==> src/rtl/fact_seq_unit_if.sv <==
// rtl/fact_seq_unit_if.sv - host request interface for the iterative factorial engine
// Ports carried:
//   go     host -> engine  start request
//   n      host -> engine  operand
//   ack    host -> engine  result consumed (hold-until-ack mode only)
//   busy   engine -> host  engine not idle
//   done   engine -> host  result valid
//   err    engine -> host  overflow occurred (valid with done)
//   result engine -> host  n! modulo 2^WIDTH
interface fact_seq_unit_if #(
  parameter int WIDTH  = 32,
  parameter int NWIDTH = 4
);
  logic              go;
  logic [NWIDTH-1:0] n;
  logic              ack;
  logic              busy;
  logic              done;
  logic              err;
  logic [WIDTH-1:0]  result;

  modport master (
    output go, n, ack,
    input  busy, done, err, result
  );

  modport slave (
    input  go, n, ack,
    output busy, done, err, result
  );
endinterface

==> src/rtl/fact_seq_unit.sv <==
// rtl/fact_seq_unit.sv - parametrised iterative factorial engine with sticky overflow
// Ports:
//   Clk  system clock, rising edge
//   Rst  asynchronous active-low reset
//   bus  fact_seq_unit_if slave: go/n/ack in, busy/done/err/result out
// Parameters:
//   WIDTH    result/product width
//   NWIDTH   operand width (1..WIDTH)
//   ACK_MODE 0: done is a one-cycle pulse; 1: done/result held until ack
module fact_seq_unit #(
  parameter int WIDTH    = 32,
  parameter int NWIDTH   = 4,
  parameter int ACK_MODE = 0
) (
  input  logic         Clk,
  input  logic         Rst,
  fact_seq_unit_if.slave bus
);

  typedef enum logic [2:0] {
    IDLE = 3'd0,
    LOAD = 3'd1,
    TEST = 3'd2,
    MULT = 3'd3,
    DONE = 3'd4
  } state_t;

  state_t            state;
  logic [NWIDTH-1:0] cnt;
  logic [WIDTH-1:0]  prod;
  logic              ovf;
  logic              busy_q;
  logic              done_q;
  logic              err_q;
  logic [WIDTH-1:0]  result_q;

  // Full-width product so bits above WIDTH can be inspected for overflow.
  logic [WIDTH+NWIDTH-1:0] full;
  assign full = {{NWIDTH{1'b0}}, prod} * {{WIDTH{1'b0}}, cnt};

  // Outputs are registered alongside the state transition so they always
  // reflect the state being entered.
  always_ff @(posedge Clk or negedge Rst) begin
    if (!Rst) begin
      state    <= IDLE;
      cnt      <= '0;
      prod     <= '0;
      ovf      <= 1'b0;
      busy_q   <= 1'b0;
      done_q   <= 1'b0;
      err_q    <= 1'b0;
      result_q <= '0;
    end else begin
      done_q <= 1'b0;
      err_q  <= 1'b0;
      busy_q <= 1'b1;
      case (state)
        IDLE: begin
          if (bus.go) begin
            state <= LOAD;
            cnt   <= bus.n;
          end else begin
            busy_q <= 1'b0;
          end
        end
        LOAD: begin
          prod  <= {{(WIDTH-1){1'b0}}, 1'b1};
          ovf   <= 1'b0;
          state <= TEST;
        end
        TEST: begin
          if (cnt > {{(NWIDTH-1){1'b0}}, 1'b1}) begin
            state <= MULT;
          end else begin
            state    <= DONE;
            done_q   <= 1'b1;
            err_q    <= ovf;
            result_q <= prod;
          end
        end
        MULT: begin
          prod  <= full[WIDTH-1:0];
          ovf   <= ovf | (|full[WIDTH+NWIDTH-1:WIDTH]);
          cnt   <= cnt - {{(NWIDTH-1){1'b0}}, 1'b1};
          state <= TEST;
        end
        DONE: begin
          // A go arriving together with ack is dropped: go is only sampled in IDLE.
          if (ACK_MODE == 0 || bus.ack) begin
            state  <= IDLE;
            busy_q <= 1'b0;
          end else begin
            done_q <= 1'b1;
            err_q  <= ovf;
          end
        end
        default: begin
          state  <= IDLE;
          busy_q <= 1'b0;
        end
      endcase
    end
  end

  assign bus.busy   = busy_q;
  assign bus.done   = done_q;
  assign bus.err    = err_q;
  assign bus.result = result_q;

endmodule

==> src/flat_wrapper.sv <==
// flat-port wrapper written by rule: the top's interface ports become plain ports
module fact_seq_unit_flat 
#(
  parameter int WIDTH    = 32,
  parameter int NWIDTH   = 4,
  parameter int ACK_MODE = 0
)
  (Clk, Rst, bus_go, bus_n, bus_ack, bus_busy, bus_done, bus_err, bus_result);
  fact_seq_unit_if #(.WIDTH(WIDTH), .NWIDTH(NWIDTH)) bus_i ();
  input  logic Clk;
  input  logic Rst;
  input wire logic [$bits(bus_i.go)-1:0] bus_go;
  input wire logic [$bits(bus_i.n)-1:0] bus_n;
  input wire logic [$bits(bus_i.ack)-1:0] bus_ack;
  output wire logic [$bits(bus_i.busy)-1:0] bus_busy;
  output wire logic [$bits(bus_i.done)-1:0] bus_done;
  output wire logic [$bits(bus_i.err)-1:0] bus_err;
  output wire logic [$bits(bus_i.result)-1:0] bus_result;
  assign bus_i.go = bus_go;
  assign bus_i.n = bus_n;
  assign bus_i.ack = bus_ack;
  assign bus_busy = bus_i.busy;
  assign bus_done = bus_i.done;
  assign bus_err = bus_i.err;
  assign bus_result = bus_i.result;
  fact_seq_unit #(.WIDTH(WIDTH), .NWIDTH(NWIDTH), .ACK_MODE(ACK_MODE)) u_core (.Clk(Clk), .Rst(Rst), .bus(bus_i));
endmodule
==> config.mk <==
export PLATFORM = asap7
export DESIGN_NAME = fact_seq_unit_flat
export DESIGN_NICKNAME = d
export VERILOG_FILES = /design/src/rtl/fact_seq_unit_if.sv /design/src/rtl/fact_seq_unit.sv /design/src/flat_wrapper.sv
export SDC_FILE = /design/constraint.sdc
export NUM_CORES = 1
export LEC_CHECK = 0
export ABC_CLOCK_PERIOD_IN_PS = 640
export BUFFER_PORTS_ARGS = -buffer_cell BUFx2_ASAP7_75t_R
export CORE_AREA = 1 1 18.5 13.5
export CORNER = BC
export CTS_CLUSTER_DIAMETER = 10
export DETAILED_ROUTE_END_ITERATION = 7
export DIE_AREA = 0 0 19.5 14.5
export GPL_ROUTABILITY_DRIVEN = 0
export GPL_TIMING_DRIVEN = 0
export MAX_ROUTING_LAYER = M5
export PLACE_DENSITY = 0.74
export SLEW_MARGIN = 20
export SYNTH_ARGS = -nofsm -noshare
export SYNTH_HDL_FRONTEND = slang
export SYNTH_SLANG_ARGS = --single-unit
==> constraint.sdc <==
# times in ps, capacitances in fF
create_clock -name Clk -period 640 [get_ports Clk]
set_clock_uncertainty 20 [all_clocks]
set_input_delay 128 -clock Clk [delete_from_list [all_inputs] [get_ports Clk]]
set_output_delay 128 -clock Clk [all_outputs]
set_load 1 [all_outputs]
==> asap7_excerpts/config.mk <==
# Some lines of asap7/config.mk
# A value set with ?= is a default, which the design's own settings replace.
export DONT_USE_CELLS          = *x1p*_ASAP7* *xp*_ASAP7*
export DONT_USE_CELLS          += SDF* ICG*
export MIN_ROUTING_LAYER       ?= M2
export MIN_CLK_ROUTING_LAYER   ?= M4
export MAX_ROUTING_LAYER       ?= M7
==> asap7_excerpts/tech.lef <==
# Some lines of asap7/lef/asap7_tech_1x_201209.lef
LAYER M2
  TYPE ROUTING ;
  DIRECTION HORIZONTAL ;
  WIDTH 0.018 ;
  PITCH 0.045 0.036 ;
END M2
LAYER M3
  TYPE ROUTING ;
  DIRECTION VERTICAL ;
  PITCH 0.036 ;
  WIDTH 0.018 ;
END M3
LAYER M4
  TYPE ROUTING ;
  DIRECTION HORIZONTAL ;
  PITCH 0.048 ;
  WIDTH 0.024 ;
END M4
LAYER M5
  TYPE ROUTING ;
  DIRECTION VERTICAL ;
  PITCH 0.048 ;
  WIDTH 0.024 ;
END M5
LAYER M6
  TYPE ROUTING ;
  DIRECTION HORIZONTAL ;
  PITCH 0.064 ;
  WIDTH 0.032 ;
END M6
LAYER M7
  TYPE ROUTING ;
  DIRECTION VERTICAL ;
  PITCH 0.064 ;
  WIDTH 0.032 ;
  TYPE ROUTING ;
  DIRECTION VERTICAL ;
END M7
# Some lines of asap7/lef/asap7sc7p5t_28_R_1x_220121a.lef
SITE asap7sc7p5t
  CLASS CORE ;
  SIZE 0.054 BY 0.270 ;
END asap7sc7p5t
==> asap7_excerpts/setRC.tcl <==
# Some lines of asap7/setRC.tcl
# kohm/um and fF/um, for estimates until the routed wires are extracted.
set_layer_rc -layer M2 -resistance 4.62311E-02 -capacitance 1.84542E-01
set_layer_rc -layer M3 -resistance 3.63251E-02 -capacitance 1.53955E-01
set_layer_rc -layer M4 -resistance 2.03083E-02 -capacitance 1.89434E-01
set_layer_rc -layer M5 -resistance 1.93005E-02 -capacitance 1.71593E-01
set_layer_rc -layer M6 -resistance 1.18619E-02 -capacitance 1.76146E-01
set_layer_rc -layer M7 -resistance 1.25311E-02 -capacitance 1.47030E-01
set_wire_rc -signal -resistance 3.23151E-02 -capacitance 1.73323E-01
set_wire_rc -clock -resistance 5.13971E-02 -capacitance 1.44549E-01
==> asap7_excerpts/cells.lib <==
/* Parts of the Liberty data used for synthesis and timing (excerpt, values as in the source).
   Cells: for some kinds of gate, the type with the most instances after synthesis (run 1). Some
   cells of the worst setup path after synthesis (run 1) are included. Some of that path's arcs have
   their delay table, with only the index points near the path's slews and loads. The other tables
   are samples, cut to their first index points. Units and nominal conditions, the same in each
   file, are given once. Other cells, attributes and tables are omitted. */
/* asap7/lib/NLDM/asap7sc7p5t_INVBUF_RVT_FF_nldm_220122.lib.gz */
library (asap7sc7p5t_INVBUF_RVT_FF_nldm_211120) {
  delay_model : table_lookup;
  capacitive_load_unit (1,ff);
  leakage_power_unit : "1pW";
  time_unit : "1ps";
  voltage_unit : "1V";
  nom_temperature : 0;
  nom_voltage : 0.77;
  operating_conditions (PVT_0P77V_0C) {
    process : 1;
    temperature : 0;
    voltage : 0.77;
  }
  lu_table_template (delay_template_7x7_x1) {
    variable_1 : input_net_transition;
    variable_2 : total_output_net_capacitance;
  }
  cell (BUFx2_ASAP7_75t_R) {
    area : 0.0729;
    leakage_power () {
      value : 86.9786;
    }
    pin (Y) {
      direction : output;
      function : "A";
    }
    pin (A) {
      direction : input;
      capacitance : 0.577042;
    }
  }
  cell (INVx1_ASAP7_75t_R) {
    area : 0.04374;
    leakage_power () {
      value : 32.6162;
    }
    pin (Y) {
      direction : output;
      function : "!A";
      timing () {
        related_pin : "A";
        timing_sense : negative_unate;
        timing_type : combinational;
        cell_rise (delay_template_7x7_x1) {
          index_1 ("10, 20, 40, 80");
          index_2 ("0.72, 1.44, 2.88");
          values ( \
            "6.61307, 8.77241, 12.5882", \
            "8.68634, 11.5546, 16.0743", \
            "11.5826, 15.3862, 21.4407", \
            "15.5679, 20.7902, 28.861" \
          );
        }
      }
    }
    pin (A) {
      direction : input;
      capacitance : 0.683716;
    }
  }
}
/* asap7/lib/NLDM/asap7sc7p5t_OA_RVT_FF_nldm_211120.lib.gz */
library (asap7sc7p5t_OA_RVT_FF_nldm_211120) {
  lu_table_template (delay_template_7x7_x1) {
    variable_1 : input_net_transition;
    variable_2 : total_output_net_capacitance;
  }
  cell (OA31x2_ASAP7_75t_R) {
    area : 0.2187;
    pin (Y) {
      direction : output;
      function : "(A1 * B1) + (A2 * B1) + (A3 * B1)";
      timing () {
        related_pin : "A1";
        timing_sense : positive_unate;
        timing_type : combinational;
        cell_fall (delay_template_7x7_x1) {
          index_1 ("10, 20, 40");
          index_2 ("1.44, 2.88");
          values ( \
            "18.1706, 20.693", \
            "19.7821, 22.313", \
            "22.1453, 24.7553" \
          );
        }
      }
    }
    pin (A1) {
      direction : input;
      capacitance : 0.976859;
    }
    pin (A2) {
      direction : input;
      capacitance : 0.981166;
    }
    pin (A3) {
      direction : input;
      capacitance : 1.15869;
    }
    pin (B1) {
      direction : input;
      capacitance : 0.556164;
    }
  }
}
/* asap7/lib/NLDM/asap7sc7p5t_SIMPLE_RVT_FF_nldm_211120.lib.gz */
library (asap7sc7p5t_SIMPLE_RVT_FF_nldm_250407) {
  lu_table_template (delay_template_7x7) {
    variable_1 : input_net_transition;
    variable_2 : total_output_net_capacitance;
  }
  power_lut_template (power_template_7x7) {
    variable_1 : input_transition_time;
    variable_2 : total_output_net_capacitance;
  }
  cell (AND4x1_ASAP7_75t_R) {
    area : 0.10206;
    pin (Y) {
      direction : output;
      function : "(A * B * C * D)";
      timing () {
        related_pin : "D";
        timing_sense : positive_unate;
        timing_type : combinational;
        cell_rise (delay_template_7x7) {
          index_1 ("10, 20, 40");
          index_2 ("1.44, 2.88");
          values ( \
            "25.022, 29.858", \
            "26.0617, 30.894", \
            "27.5692, 32.4811" \
          );
        }
      }
    }
    pin (A) {
      direction : input;
      capacitance : 0.65759;
    }
    pin (B) {
      direction : input;
      capacitance : 0.613859;
    }
    pin (C) {
      direction : input;
      capacitance : 0.612111;
    }
    pin (D) {
      direction : input;
      capacitance : 0.630056;
    }
  }
  cell (NOR2x1_ASAP7_75t_R) {
    area : 0.08748;
    cell_leakage_power : 45.8729;
    leakage_power () {
      value : 45.8729;
    }
    pin (Y) {
      direction : output;
      function : "(!A * !B)";
      internal_power () {
        related_pin : "B";
        rise_power (power_template_7x7) {
          index_1 ("5, 10");
          index_2 ("0.72, 1.44, 2.88");
          values ( \
            "0.582777, 0.596245, 0.607077", \
            "0.567803, 0.578972, 0.593691" \
          );
        }
      }
    }
    pin (A) {
      direction : input;
      capacitance : 1.08944;
    }
    pin (B) {
      direction : input;
      capacitance : 1.10419;
    }
  }
  cell (XOR2x2_ASAP7_75t_R) {
    area : 0.16038;
    pin (Y) {
      direction : output;
      function : "(A * !B) + (!A * B)";
      timing () {
        related_pin : "B";
        timing_sense : non_unate;
        timing_type : combinational;
        cell_rise (delay_template_7x7) {
          index_1 ("80, 160");
          index_2 ("1.44, 2.88, 5.76");
          values ( \
            "39.2371, 41.8523, 46.3264", \
            "48.7828, 51.403, 55.8866" \
          );
        }
      }
    }
    pin (A) {
      direction : input;
      capacitance : 0.995826;
    }
    pin (B) {
      direction : input;
      capacitance : 1.08174;
    }
  }
}
/* asap7/lib/NLDM/asap7sc7p5t_SEQ_RVT_FF_nldm_220123.lib */
library (asap7sc7p5t_SEQ_RVT_FF_nldm_220123) {
  power_lut_template (passive_power_template_7x1) {
    variable_1 : input_transition_time;
  }
  cell (DFFASRHQNx1_ASAP7_75t_R) {
    area : 0.37908;
    leakage_power () {
      value : 190.671;
    }
    pin (QN) {
      direction : output;
      function : "IQN";
    }
    pin (CLK) {
      direction : input;
      capacitance : 0.503152;
      internal_power () {
        when : "(!D * !RESETN * !SETN * !QN)";
        rise_power (passive_power_template_7x1) {
          index_1 ("5, 10");
          values ( \
            "0.3345, 0.32966" \
          );
        }
      }
    }
    pin (D) {
      direction : input;
      capacitance : 0.623429;
    }
    pin (RESETN) {
      direction : input;
      capacitance : 0.802909;
    }
    pin (SETN) {
      direction : input;
      capacitance : 1.16446;
    }
    ff (IQN,IQNN) {
      clear : "!SETN";
      clocked_on : "CLK";
      next_state : "!D";
      preset : "!RESETN";
    }
  }
}
# Cells and area after synthesis (run 1), for the excerpt's cell types
# lib_cell count total_area_um2
set synth_cell_usage {}
lappend synth_cell_usage {NOR2x1 141 12.335}
lappend synth_cell_usage {INVx1 115 5.030}
lappend synth_cell_usage {DFFASRHQNx1 75 28.431}
lappend synth_cell_usage {BUFx2 62 4.520}
lappend synth_cell_usage {XOR2x2 41 6.576}
lappend synth_cell_usage {AND4x1 10 1.021}
lappend synth_cell_usage {OA31x2 5 1.094}
lappend synth_cell_usage {{other types (36)} 459 57.256}
lappend synth_cell_usage {total 908 116.261}

# Cell delays on the worst setup path before layout (run 1)
# Ideal clock, no wire load.
dict set report synth_launch {
  path_kind {register -> register}
  launch_clk_at_ps 0.0
}
# lib_cell arc edges in_slew_ps fanout output_load_fF arc_delay_ps
set synth_path_arcs {}
lappend synth_path_arcs {DFFASRHQNx1 {CLK -> QN} {rise -> fall} 0.0 3 3.47 47.2}
lappend synth_path_arcs {BUFx3 {A -> Y} {fall -> fall} 29.6 10 8.13 25.5}
lappend synth_path_arcs {BUFx2 {A -> Y} {fall -> fall} 17.1 10 10.38 28.8}
lappend synth_path_arcs {BUFx2 {A -> Y} {fall -> fall} 28.5 10 11.02 32.6}
lappend synth_path_arcs {NOR2x1 {B -> Y} {fall -> rise} 30.3 1 2.04 15.7}
lappend synth_path_arcs {FAx1 {A -> SN} {rise -> fall} 20.7 1 0.68 30.2}
lappend synth_path_arcs {INVx1 {A -> Y} {fall -> rise} 20.9 1 2.24 14.3}
lappend synth_path_arcs {FAx1 {B -> SN} {rise -> rise} 18.2 5 4.60 74.9}
lappend synth_path_arcs {XOR2x2 {B -> Y} {rise -> rise} 89.7 4 3.24 43.6}
lappend synth_path_arcs {AND4x1 {D -> Y} {rise -> rise} 15.5 3 2.67 29.7}
lappend synth_path_arcs {NAND3x1 {B -> Y} {rise -> fall} 21.8 4 2.44 13.0}
lappend synth_path_arcs {OA21x2 {A2 -> Y} {fall -> fall} 17.5 1 0.44 18.8}
lappend synth_path_arcs {OA211x2 {C -> Y} {fall -> fall} 5.8 2 1.54 27.6}
lappend synth_path_arcs {OA211x2 {A1 -> Y} {fall -> fall} 11.5 1 0.57 22.0}
lappend synth_path_arcs {OR5x1 {A -> Y} {fall -> fall} 9.0 1 0.98 26.8}
lappend synth_path_arcs {OA31x2 {A1 -> Y} {fall -> fall} 12.8 1 0.62 17.2}
dict set report synth_capture {
  arrival_time_ps 467.9
  required_ps 614.5
  path_slack_ps 146.6
}

==> summary.log, run 1 <==
[status] run status finished clean
[synthesis] count leader, synth NOR2x1
[min_path] classification of the worst-slack hold path reg2reg
[grt] number of global-route vias before repair 7,457
[worst_setup_path] buffers and inverters on the worst path 4
[timing] pin slew with the least headroom to its limit 118 ps
[routing] number of search-and-repair iterations in the first detailed-routing pass 4
[timing] final worst setup slack 91.3 ps
[timing] setup TNS 0 ps
[routing] wire per inst 2.12 microns
[floorplanning] number of rows in the core area 46
[routing] DR DRC count 0
[floorplanning] area of the placeable core 217 sq um
[worst_setup_path] data arrival time of the worst path 564 ps
[power] post-layout power 1.58 mW
[cells_and_area] Core Util, Final 0.588
[power] cell leakage power 76.7 nW
[worst_setup_path] launching element type of the critical path flop
[cells_and_area] ant diodes 0
[worst_setup_path] series of cell instances along the critical path BUFx3 > BUFx2 > BUFx2 > NOR2x1 > FAx1 > INVx1 > FAx1 > XOR2x2 > AND4x1 > AND3x1 > OA31x2 > AO211x2 > AO221x1 > XOR2x1 > AO22x2
[floorplanning] I/O pin count 43
[clock_network] Hold-fix buffers, CTS 0
[routing] post-route antenna net violation count 0
[cells_and_area] nets@finish 1,103
[clock_network] CTS buffer count 9
[cells_and_area] final non-filler cell area 127 sq um
[routing] WL M4 326 microns
[timing] pins over their slew limit 0
[placement] HPWL reported at the end of detailed placement 1.90 mm
[worst_setup_path] Setup crit end kind flop
[grt] largest net degree at the start of global routing 76
[floorplanning] overall die area 283 sq um
[clock_network] post-CTS setup repair buffer count 0
[cells_and_area] fraction of layout instances using a drive strength above 1 0.346
[cells_and_area] area added between synthesis and finish 9.58%
[worst_setup_path] critical-path cell with the highest stage delay FAx1
[clock_network] CTS root buffer BUFx4
[timing] count of final hold-check violations 0
[synthesis] Top FF cell, synth DFFASRHQNx1
[flow_run] Max Cap Viol 0
[floorplanning] Die Y-Extent 14.5 microns
[synthesis] cells after synthesis 908
[routing] drt total wl 2.40 mm
[floorplanning] effective utilization at floorplan 0.537
[routing] post-DR vias/cell 7.36
[grt] wire length of the first global-routing pass 3.82 mm
[clock_network] number of sinks driven by the clock tree 75
[grt] global-route usage over all layers 0.138
[clock_network] Clock Pin Slew Worst Setup and Hold Paths 20 ps
[worst_setup_path] longest individual stage delay on the worst path 89 ps
[placement] total placed instance area 125 sq um
[grt] sum of overflow across all layers after global routing 0
[routing] Routed M2 length 1.00 mm
[cells_and_area] post-route insts no fill 1,132
[timing] count of final setup violators 0
[clock_network] H-tree lvl count 3
[power] power density cells 12,400 nW/um^2
[synthesis] Post-Syn Area per Cell 0.128 sq um
[cells_and_area] number of filler cells placed in the layout 1,180
[clock_network] post_cts resized 0
[timing] maximum operating frequency 1820 MHz
[synthesis] distinct cell type count of the synthesized netlist 43
[worst_setup_path] CP required 656 ps
[routing] M3 wirelength from detailed routing 1.04 mm
[placement] placed insts 1,115
[floorplanning] chip width 19.5 microns
[timing] worst hold slack after final layout 29.2 ps
[clock_network] Clock Latency Late Sink 50 ps
[synthesis] top area cells in the synthesized netlist DFFASRHQNx1, NOR2x1, FAx1
[placement] worst slack, placed 102 ps
[routing] overall via count from detail_route 8,332
[synthesis] top-area cell type share of the netlist area 0.245
[timing] part of the cycle the worst path needs 0.857
[synthesis] Synthesis Warnings 1
[power] peak ir drop on the vdd network 3.31 mV
[timing] Rel. slew slack 0.631
[clock_network] CTS tree done
[synthesis] fraction of the yosys area taken by sequential cells 0.245
[synthesis] #FFs+latches synth 75
[timing] unrepaired setup endpoints after global routing no
[worst_setup_path] dominant delay contributor by cell family on the critical path adder cells
[routing] number of DRC markers in iteration 0 186
[timing] final worst path period need 549 ps
[clock_network] maximum number of buffers from clock root to sink 2
[worst_setup_path] Critical Path Fanout Max 10
[synthesis] commonest cells in the synthesized netlist NOR2x1, INVx1, DFFASRHQNx1, BUFx2, NAND2x1
[worst_setup_path] Crit Path Category reg2reg
[synthesis] share of synthesized registers carrying an async set or reset 1.00
[synthesis] Cell Area, Synth 116 sq um
[synthesis] cell type contributing the most total cell area after synthesis DFFASRHQNx1
[placement] IO Port Bufs 41
layout by cell type, fill, tap and decap left out, types with 16 or more instances in the layout:
master / netlist / layout
NOR2x1: 141 / 141
INVx1: 115 / 115
BUFx2: 62 / 103
DFFASRHQNx1: 75 / 75
TIEHIx1: 1 / 75
NAND2x1: 61 / 61
FAx1: 59 / 59
OA21x2: 54 / 54
XOR2x2: 41 / 41
AND2x2: 34 / 34
OAI22x1: 33 / 33
XNOR2x2: 28 / 28
OR2x2: 20 / 20
MAJx2: 18 / 18
AO21x1: 18 / 18
OR3x1: 16 / 16
logic make-up after synthesis:
| family | Yosys count | synth area share |
|---|---|---|
| adders and majority gates | 77 | 0.124 |
| AOI/OAI and AO/OA | 184 | 0.199 |
| buffers and inverters | 184 | 0.0879 |
| xor gates and xnor gates | 73 | 0.101 |
| and+or+nand+nor | 314 | 0.243 |
| other | 1 | 0.000376 |
| DFF | 75 | 0.245 |
worst paths after layout:
path / start / endpoint / slack [ps] / cells after the start
min in group asynchronous: Rst / u_core.bus.result[10] / 65 / 1
worst min register to register: u_core.bus.result[16] / u_core.bus.result[16] / 29 / 2
worst min-delay path: u_core.bus.result[16] / u_core.bus.result[16] / 29 / 2
worst max register to register: u_core.cnt[2] / u_core.prod[31] / 91 / 15
max in group asynchronous: Rst / u_core.bus.result[21] / 452 / 3
worst max-delay path: u_core.cnt[2] / u_core.prod[31] / 91 / 15
final cells by class:
class                   instances  area, sq um  share of cell area
clock inverters                 5        0.437             0.00343
tie cells                      75         3.28              0.0257
well taps                      92         2.68              0.0211
plain buffers                  69         5.19              0.0407
inverters                     115         5.03              0.0395
multi-input cells             648         77.6               0.609
repair buffers                 43         3.63              0.0285
flip-flops and latches         75         28.4               0.223
clock buffers                  10         1.15             0.00904
registers in the layout (all words and copies together) (netlist names):
name,flops
u_core.bus.result,32
u_core.bus.err,1
u_core.bus.done,1
u_core.prod,32
u_core.bus.busy,1
u_core.state,3
u_core.ovf,1
u_core.cnt,4
worst min-delay path, cell delays in order (launching register included):
cell         delay, ps
DFFASRHQNx1         39
INVx1                7
OA21x2              16
metal layers:
layer,share of wire,track usage,up-vias
M2,0.42,0.290,4700
M5,0.013,0.0174,0
M1,-,-,2993
M3,0.43,0.188,603
M4,0.14,0.0236,36
M7,0,-,-
M6,0,-,0
power by group:
part / switching, mW / internal (mW)
Sequential: 0.0250 / 0.266
Combinational: 0.678 / 0.492
Clock: 0.0706 / 0.0493
Total: 0.773 / 0.808
Note: power is estimated with default switching activity, not from simulation.
==> run 2: changes to the inputs <==
--- a/config.mk
+++ b/config.mk
@@ -7,15 +7,16 @@
 export LEC_CHECK = 0
 export ABC_CLOCK_PERIOD_IN_PS = 640
 export BUFFER_PORTS_ARGS = -buffer_cell BUFx2_ASAP7_75t_R
-export CORE_AREA = 1 1 18.5 13.5
+export CORE_AREA = 1 1 19.4 14.1
 export CORNER = BC
 export CTS_CLUSTER_DIAMETER = 10
 export DETAILED_ROUTE_END_ITERATION = 7
-export DIE_AREA = 0 0 19.5 14.5
+export DIE_AREA = 0 0 20.4 15.1
 export GPL_ROUTABILITY_DRIVEN = 0
 export GPL_TIMING_DRIVEN = 0
 export MAX_ROUTING_LAYER = M5
-export PLACE_DENSITY = 0.74
+export PLACE_DENSITY = 0.68
+export SKIP_LAST_GASP = 1
 export SLEW_MARGIN = 20
 export SYNTH_ARGS = -nofsm -noshare
 export SYNTH_HDL_FRONTEND = slang
==> run 2 against run 1 <==
Net effect: register-to-register slack got worse by 3 ps; flip-flop and latch count stayed put; sequential power barely moved; hold slack got worse by 0.35 ps; global-route usage is 0.83 points lower; combinational power about the same.
==> summary.log, run 2 (same netlist as run 1, synthesis figures left out) <==
[cells_and_area] ant diodes 0 [unchanged]
[clock_network] post-CTS setup repair buffer count 0 [unchanged]
[cells_and_area] commonest non-fill, non-tap cell in the layout NOR2x1
[clock_network] number of sinks driven by the clock tree 75 [unchanged]
[timing] final worst setup slack 88.5 ps [-2.71 ps]
[grt] sum of overflow across all layers after global routing 0 [unchanged]
[worst_setup_path] critical-path cell with the highest stage delay FAx1
[timing] setup TNS 0 ps [unchanged]
[min_path] classification of the worst-slack hold path reg2reg
[clock_network] post_cts resized 0 [unchanged]
[routing] wire per inst 2.16 microns [+1.6%]
[timing] pins over their slew limit 0 [unchanged]
[timing] pin slew with the least headroom to its limit 114 ps [-4.21 ps]
[timing] count of final hold-check violations 0 [unchanged]
[routing] number of DRC markers in iteration 0 190 [+2.2%]
[clock_network] maximum number of buffers from clock root to sink 2 [unchanged]
[timing] maximum operating frequency 1810 MHz [-0.49%]
[power] power spent charging and discharging nets 0.782 mW [+1.2%]
[worst_setup_path] Crit Path Category reg2reg
[placement] IO Port Bufs 41 [unchanged]
[power] Internal Power 0.811 mW [+0.38%]
[cells_and_area] Multi-input gate area 77.6 sq um [unchanged]
[cells_and_area] final non-filler cell area 128 sq um [+0.58%]
[cells_and_area] number of filler cells placed in the layout 1,244 [+5.4%]
[routing] M3 wirelength from detailed routing 1.06 mm [+1.4%]
[timing] Rel. slew slack 0.644 [+0.0132]
[floorplanning] overall die area 308 sq um [+8.9%]
[floorplanning] I/O pin count 43 [unchanged]
[worst_setup_path] Setup crit end kind flop
[power] combinational share of power 0.735 [-0.005]
[routing] DR DRC count 0 [unchanged]
[routing] number of search-and-repair iterations in the first detailed-routing pass 4 [unchanged]
[floorplanning] Die Y-Extent 15.1 microns [+4.1%]
[power] post-layout power 1.59 mW [+0.77%]
[floorplanning] area of the placeable core 238 sq um [+9.8%]
[timing] part of the cycle the worst path needs 0.862 [+0.00424]
[worst_setup_path] data arrival time of the worst path 568 ps [+4 ps]
[worst_setup_path] longest individual stage delay on the worst path 87 ps [-2 ps]
[clock_network] Hold-fix buffers, CTS 0 [unchanged]
[clock_network] H-tree lvl count 3 [unchanged]
[power] Reg power frac 0.183 [about the same]
[worst_setup_path] launching element type of the critical path flop
[floorplanning] number of rows in the core area 48 [+4.3%]
[routing] WL M4 288 microns [-12%]
[routing] drt total wl 2.45 mm [+2.0%]
[status] run status finished clean
[worst_setup_path] Critical Path Fanout Max 10 [unchanged]
[placement] worst slack, placed 98.9 ps [-3.33 ps]
[floorplanning] chip width 20.4 microns [+4.6%]
[clock_network] CTS buffer count 9 [unchanged]
[routing] overall via count from detail_route 8,244 [-1.1%]
[power] clock share of power 0.082 [+0.006]
[routing] Routed M2 length 1.08 mm [+7.3%]
[power] cell leakage power 76.9 nW [+0.25%]
[clock_network] Clock Latency Late Sink 51 ps [+2 ps]
[timing] count of final setup violators 0 [unchanged]
[routing] post-DR vias/cell 7.25 [-1.5%]
[worst_setup_path] buffers and inverters on the worst path 4 [unchanged]
[clock_network] Clock Pin Slew Worst Setup and Hold Paths 23 ps [+3 ps]
[cells_and_area] nets@finish 1,103 [unchanged]
[cells_and_area] fraction of layout instances using a drive strength above 1 0.347 [+0.000628]
[power] peak ir drop on the vdd network 3.36 mV [+1.4%]
[power] Switching Fraction 0.491 [+0.00195]
[cells_and_area] area added between synthesis and finish 10.2%
[clock_network] CTS tree done
[placement] total placed instance area 125 sq um [about the same]
[worst_setup_path] CP required 656 ps [about the same]
[grt] global-route usage over all layers 0.130 [-0.00831]
[timing] worst hold slack after final layout 28.9 ps [-0.348 ps]
[flow_run] Max Cap Viol 0 [unchanged]
[worst_setup_path] series of cell instances along the critical path BUFx3 > BUFx2 > BUFx2 > NOR2x1 > FAx1 > INVx1 > FAx1 > XOR2x2 > AND4x1 > AND3x1 > OA31x2 > AO211x2 > AO221x1 > XOR2x1 > AO22x2
[clock_network] CTS root buffer BUFx4
[cells_and_area] commonest cells after routing, fill and taps aside NOR2x1, INVx1, BUFx2, DFFASRHQNx1, TIEHIx1
[grt] number of global-route vias before repair 7,331 [-1.7%]
[timing] unrepaired setup endpoints after global routing no
[worst_setup_path] dominant delay contributor by cell family on the critical path adder cells
[floorplanning] effective utilization at floorplan 0.489 [-0.0481]
[grt] largest net degree at the start of global routing 76 [unchanged]
[placement] HPWL reported at the end of detailed placement 1.94 mm [+2.4%]
[grt] wire length of the first global-routing pass 3.88 mm [+1.7%]
[power] power density cells 12,400 nW/um^2 [+0.18%]
[routing] post-route antenna net violation count 0 [unchanged]
[cells_and_area] Reg area 28.4 sq um [unchanged]
[timing] final worst path period need 551 ps [+2.71 ps]
==> run 2: worst min-delay path: stages, from the launching register on <==
cell         delay, ps
DFFASRHQNx1         39
INVx1                7
OA21x2              17
==> run 2: through the flow <==
| stage | util | cells |
|---|---|---|
| 2_1_floorplan | - | 982 |
| 3_3_place_gp | 0.527 | 1119 |
| 3_5_place_dp | 0.527 | 1119 |
| 4_1_cts | 0.536 | 1135 |
| 5_1_grt | 0.539 | 1137 |
| 6_report | 0.539 | 1137 |
==> run 2: path summary, 6_finish.rpt <==
check / startpoint / endpoint / slack (ps) / cells past startpoint
worst max-delay path: u_core.cnt[2] / u_core.prod[31] / 89 / 15
max in group asynchronous: Rst / u_core.bus.result[22] / 456 / 3
worst min register to register: u_core.bus.result[15] / u_core.bus.result[15] / 29 / 2
worst min-delay path: u_core.bus.result[15] / u_core.bus.result[15] / 29 / 2
min in group asynchronous: Rst / u_core.bus.result[6] / 59 / 1
worst max register to register: u_core.cnt[2] / u_core.prod[31] / 89 / 15
==> run 2: cell type report <==
class / instances / area share
repair buffers: 43 / 0.0283
plain buffers: 69 / 0.0405
inverters: 115 / 0.0393
clock buffers: 10 / 0.00899
clock inverters: 6 / 0.00831
tie cells: 75 / 0.0256
well taps: 96 / 0.0218
flip-flops and latches: 75 / 0.222
multi-input cells: 648 / 0.605
==> run 2: power groups by stage <==
stage / logic (mW) / registers [mW] / clock network, mW
2_1_floorplan: 1.01 / 0.294 / 0
3_3_place_gp: 1.16 / 0.297 / 0
3_5_place_dp: 1.17 / 0.297 / 0
4_1_cts: 1.17 / 0.292 / 0.132
5_1_grt: 1.22 / 0.294 / 0.138
6_report: 1.17 / 0.291 / 0.131
==> run 2: metal layers <==
metal  GRT usage  part of all wire
M5        0.0153             0.013
M3         0.172              0.43
M7             -                 0
M6             -                 0
M2         0.282              0.44
M4        0.0200              0.12
==> run 3: changes to the inputs <==
--- a/config.mk
+++ b/config.mk
@@ -5,7 +5,7 @@
 export SDC_FILE = /design/constraint.sdc
 export NUM_CORES = 1
 export LEC_CHECK = 0
-export ABC_CLOCK_PERIOD_IN_PS = 640
+export ABC_CLOCK_PERIOD_IN_PS = 540
 export BUFFER_PORTS_ARGS = -buffer_cell BUFx2_ASAP7_75t_R
 export CORE_AREA = 1 1 19.4 14.1
 export CORNER = BC
@@ -16,6 +16,7 @@
 export GPL_TIMING_DRIVEN = 0
 export MAX_ROUTING_LAYER = M5
 export PLACE_DENSITY = 0.68
+export REMOVE_ABC_BUFFERS = 1
 export SKIP_LAST_GASP = 1
 export SLEW_MARGIN = 20
 export SYNTH_ARGS = -nofsm -noshare
==> constraint.sdc (replaced) <==
# times in ps, capacitances in fF
create_clock -name Clk -period 540 [get_ports Clk]
set_clock_uncertainty 20 [all_clocks]
set_input_delay 108 -clock Clk [delete_from_list [all_inputs] [get_ports Clk]]
set_output_delay 108 -clock Clk [all_outputs]
set_load 1 [all_outputs]
==> run 3 against run 2 <==
Net effect: register-to-register slack got worse by 72 ps; critical endpoint is now u_core.ovf; total power rose by 18%; largest power group unchanged; flip-flop and latch count did not move; clock power rose by 11%; via count fell by 4.3%; die area did not move; design area fell by 1.5%; count of clock-buffer cells in the layout did not move; cell count fell by 4.1%.
==> summary.log, run 3 (same netlist as run 1, synthesis figures left out) <==
[clock_network] CTS buffer count 9 [unchanged]
[power] power density cells 14,900 nW/um^2 [+20%]
[timing] part of the cycle the worst path needs 0.970 [+0.108]
[power] cell leakage power 76.1 nW [-1.0%]
[cells_and_area] fraction of layout instances using a drive strength above 1 0.317 [-0.0299]
[clock_network] Hold-fix buffers, CTS 0 [unchanged]
[cells_and_area] Core Util, Final 0.530 [-0.00827]
[timing] Rel. slew slack 0.470 [-0.174]
[timing] pin slew with the least headroom to its limit 170 ps [+55.6 ps]
[routing] number of search-and-repair iterations in the first detailed-routing pass 4 [unchanged]
[floorplanning] chip width 20.4 microns [unchanged]
[clock_network] maximum number of buffers from clock root to sink 2 [unchanged]
[clock_network] Clock Latency Late Sink 50 ps [-2 ps]
[worst_setup_path] Crit Path Category reg2reg
[min_path] WHS Endpoint u_core.bus.result[16]
[floorplanning] area of the placeable core 238 sq um [unchanged]
[clock_network] H-tree lvl count 3 [unchanged]
[timing] pins over their slew limit 0 [unchanged]
[grt] number of global-route vias before repair 7,126 [-2.8%]
[worst_setup_path] series of cell instances along the critical path BUFx10 > NOR2x1 > FAx1 > INVx1 > FAx1 > XOR2x2 > AND4x1 > OA21x2 > OA211x2 > OR3x1 > AO211x2 > OA211x2 > OA31x2
[cells_and_area] commonest cells after routing, fill and taps aside NOR2x1, INVx1, DFFASRHQNx1, TIEHIx1, NAND2x1
[min_path] beginning of the worst hold path u_core.bus.result[16]
[worst_setup_path] Worst R2R Setup Slack 16 ps [-72 ps]
[clock_network] CTS tree done
[worst_setup_path] launching element type of the critical path flop
[worst_setup_path] number of cells on the worst reg-to-reg path 13 [-2]
[routing] drt total wl 2.17 mm [-12%]
[timing] unrepaired setup endpoints after global routing yes
[routing] wire per inst 1.99 microns [-7.8%]
[worst_setup_path] Critical Path Fanout Max 14 [+4]
[worst_setup_path] buffers and inverters on the worst path 2 [-2]
[worst_setup_path] longest individual stage delay on the worst path 108 ps [+21 ps]
[routing] number of DRC markers in iteration 0 134 [-29%]
[floorplanning] I/O pin count 43 [unchanged]
[worst_setup_path] CP required 557 ps [-100 ps]
[min_path] number of instances on the worst hold path 2 [unchanged]
[worst_setup_path] data arrival time of the worst path 540 ps [-28 ps]
[routing] overall via count from detail_route 7,893 [-4.3%]
[floorplanning] number of rows in the core area 48 [unchanged]
[flow_run] Max Cap Viol 0 [unchanged]
[floorplanning] effective utilization at floorplan 0.489 [unchanged]
[clock_network] CTS root buffer BUFx4
[cells_and_area] area added between synthesis and finish 8.53%
[status] run status finished clean
[power] peak ir drop on the vdd network 3.80 mV [+13%]
[routing] DR DRC count 0 [unchanged]
[routing] post-DR vias/cell 7.24 [-0.13%]
[cells_and_area] commonest non-fill, non-tap cell in the layout NOR2x1
[worst_setup_path] Worst R2R Start u_core.cnt[3]
[grt] M3 track utilization from global routing 0.156 [-0.0164]
[grt] sum of overflow across all layers after global routing 0 [unchanged]
[timing] count of final hold-check violations 0 [unchanged]
[cells_and_area] nets@finish 1,056 [-4.3%]
[timing] maximum operating frequency 1910 MHz [+5.3%]
[placement] worst slack, placed 7.31 ps [-91.6 ps]
[timing] count of final setup violators 0 [unchanged]
[grt] GRT busiest layer M2
[floorplanning] overall die area 308 sq um [unchanged]
[routing] post-route antenna net violation count 0 [unchanged]
[grt] M4 track demand over resource in global routing 0.0204 [+0.000383]
[clock_network] post-CTS setup repair buffer count 0 [unchanged]
[floorplanning] Die Y-Extent 15.1 microns [unchanged]
[clock_network] Clock Pin Slew Worst Setup and Hold Paths 21 ps [-2 ps]
[placement] HPWL reported at the end of detailed placement 1.69 mm [-13%]
[grt] wire length of the first global-routing pass 3.58 mm [-7.9%]
[cells_and_area] ant diodes 0 [unchanged]
[timing] final worst setup slack 16.4 ps [-72.1 ps]
[worst_setup_path] dominant delay contributor by cell family on the critical path adder cells
[grt] largest net degree at the start of global routing 76 [unchanged]
[clock_network] number of sinks driven by the clock tree 75 [unchanged]
[worst_setup_path] terminus of the critical flop-to-flop path u_core.ovf
[timing] final worst path period need 524 ps [-27.9 ps]
[placement] IO Port Bufs 41 [unchanged]
[min_path] classification of the worst-slack hold path reg2reg
[grt] GR Util M2 0.245 [-0.0367]
[clock_network] post_cts resized 0 [unchanged]
[grt] global-route usage over all layers 0.116 [-0.0140]
[worst_setup_path] critical-path cell with the highest stage delay FAx1
[worst_setup_path] Setup crit end kind flop
==> run 3: area by class of cell <==
cell class	instances	area (sq um)
clock buffer	10	1.09
sequential	75	28.4
timing repair buffer	65	7.39
clock inverter	6	0.569
tap	96	2.80
fill	1282	112
multi-input combinational	648	77.6
tie	75	3.28
inverter	115	5.03
==> run 3: how the worst max path moves through the flow <==
stage	from	end	slack, ps	cells past startpoint
detailed placement	u_core.cnt[3]	u_core.prod[21]	7	13
finish	u_core.cnt[3]	u_core.ovf	16	13
global route	u_core.cnt[3]	u_core.ovf	-0.8	13
global placement	u_core.cnt[2]	u_core.prod[21]	-79	12
floorplan	u_core.cnt[2]	u_core.ovf	-23	14
CTS	u_core.cnt[3]	u_core.prod[21]	3	13
==> run 3: layer usage <==
layer | vias up | wire length, microns
M7 | - | 0
M6 | 0 | 0
M5 | 0 | 28
M4 | 28 | 198
M3 | 391 | 971
M2 | 4572 | 968
M1 | 2902 | -
==> run 3: worst min-delay path, stage by stage, from the launching register on <==
cell and delay, ps:
DFFASRHQNx1 39, INVx1 8, OA21x2 16
==> run 3: through the flow <==
stage                     power, mW  hold WS [ps]  instances  TNS [ps]  cell area [sq um]
after global placement         1.68          29.0       1050     -1226                120
after global routing           1.96          30.2       1090    -0.768                126
after floorplan                1.50          27.8        913      -106                114
after CTS                      1.86          29.2       1079         0                125
after detailed placement       1.71          28.9       1063         0                123
final                          1.88          29.1       1090         0                126
==> run 3: report_power, final <==
part / internal, mW / switching, mW / leakage (nW)
logic: 0.611 / 0.694 / 66.4
registers: 0.316 / 0.116 / 8.35
clock network: 0.0564 / 0.0889 / 1.28
total: 0.983 / 0.899 / 76.1
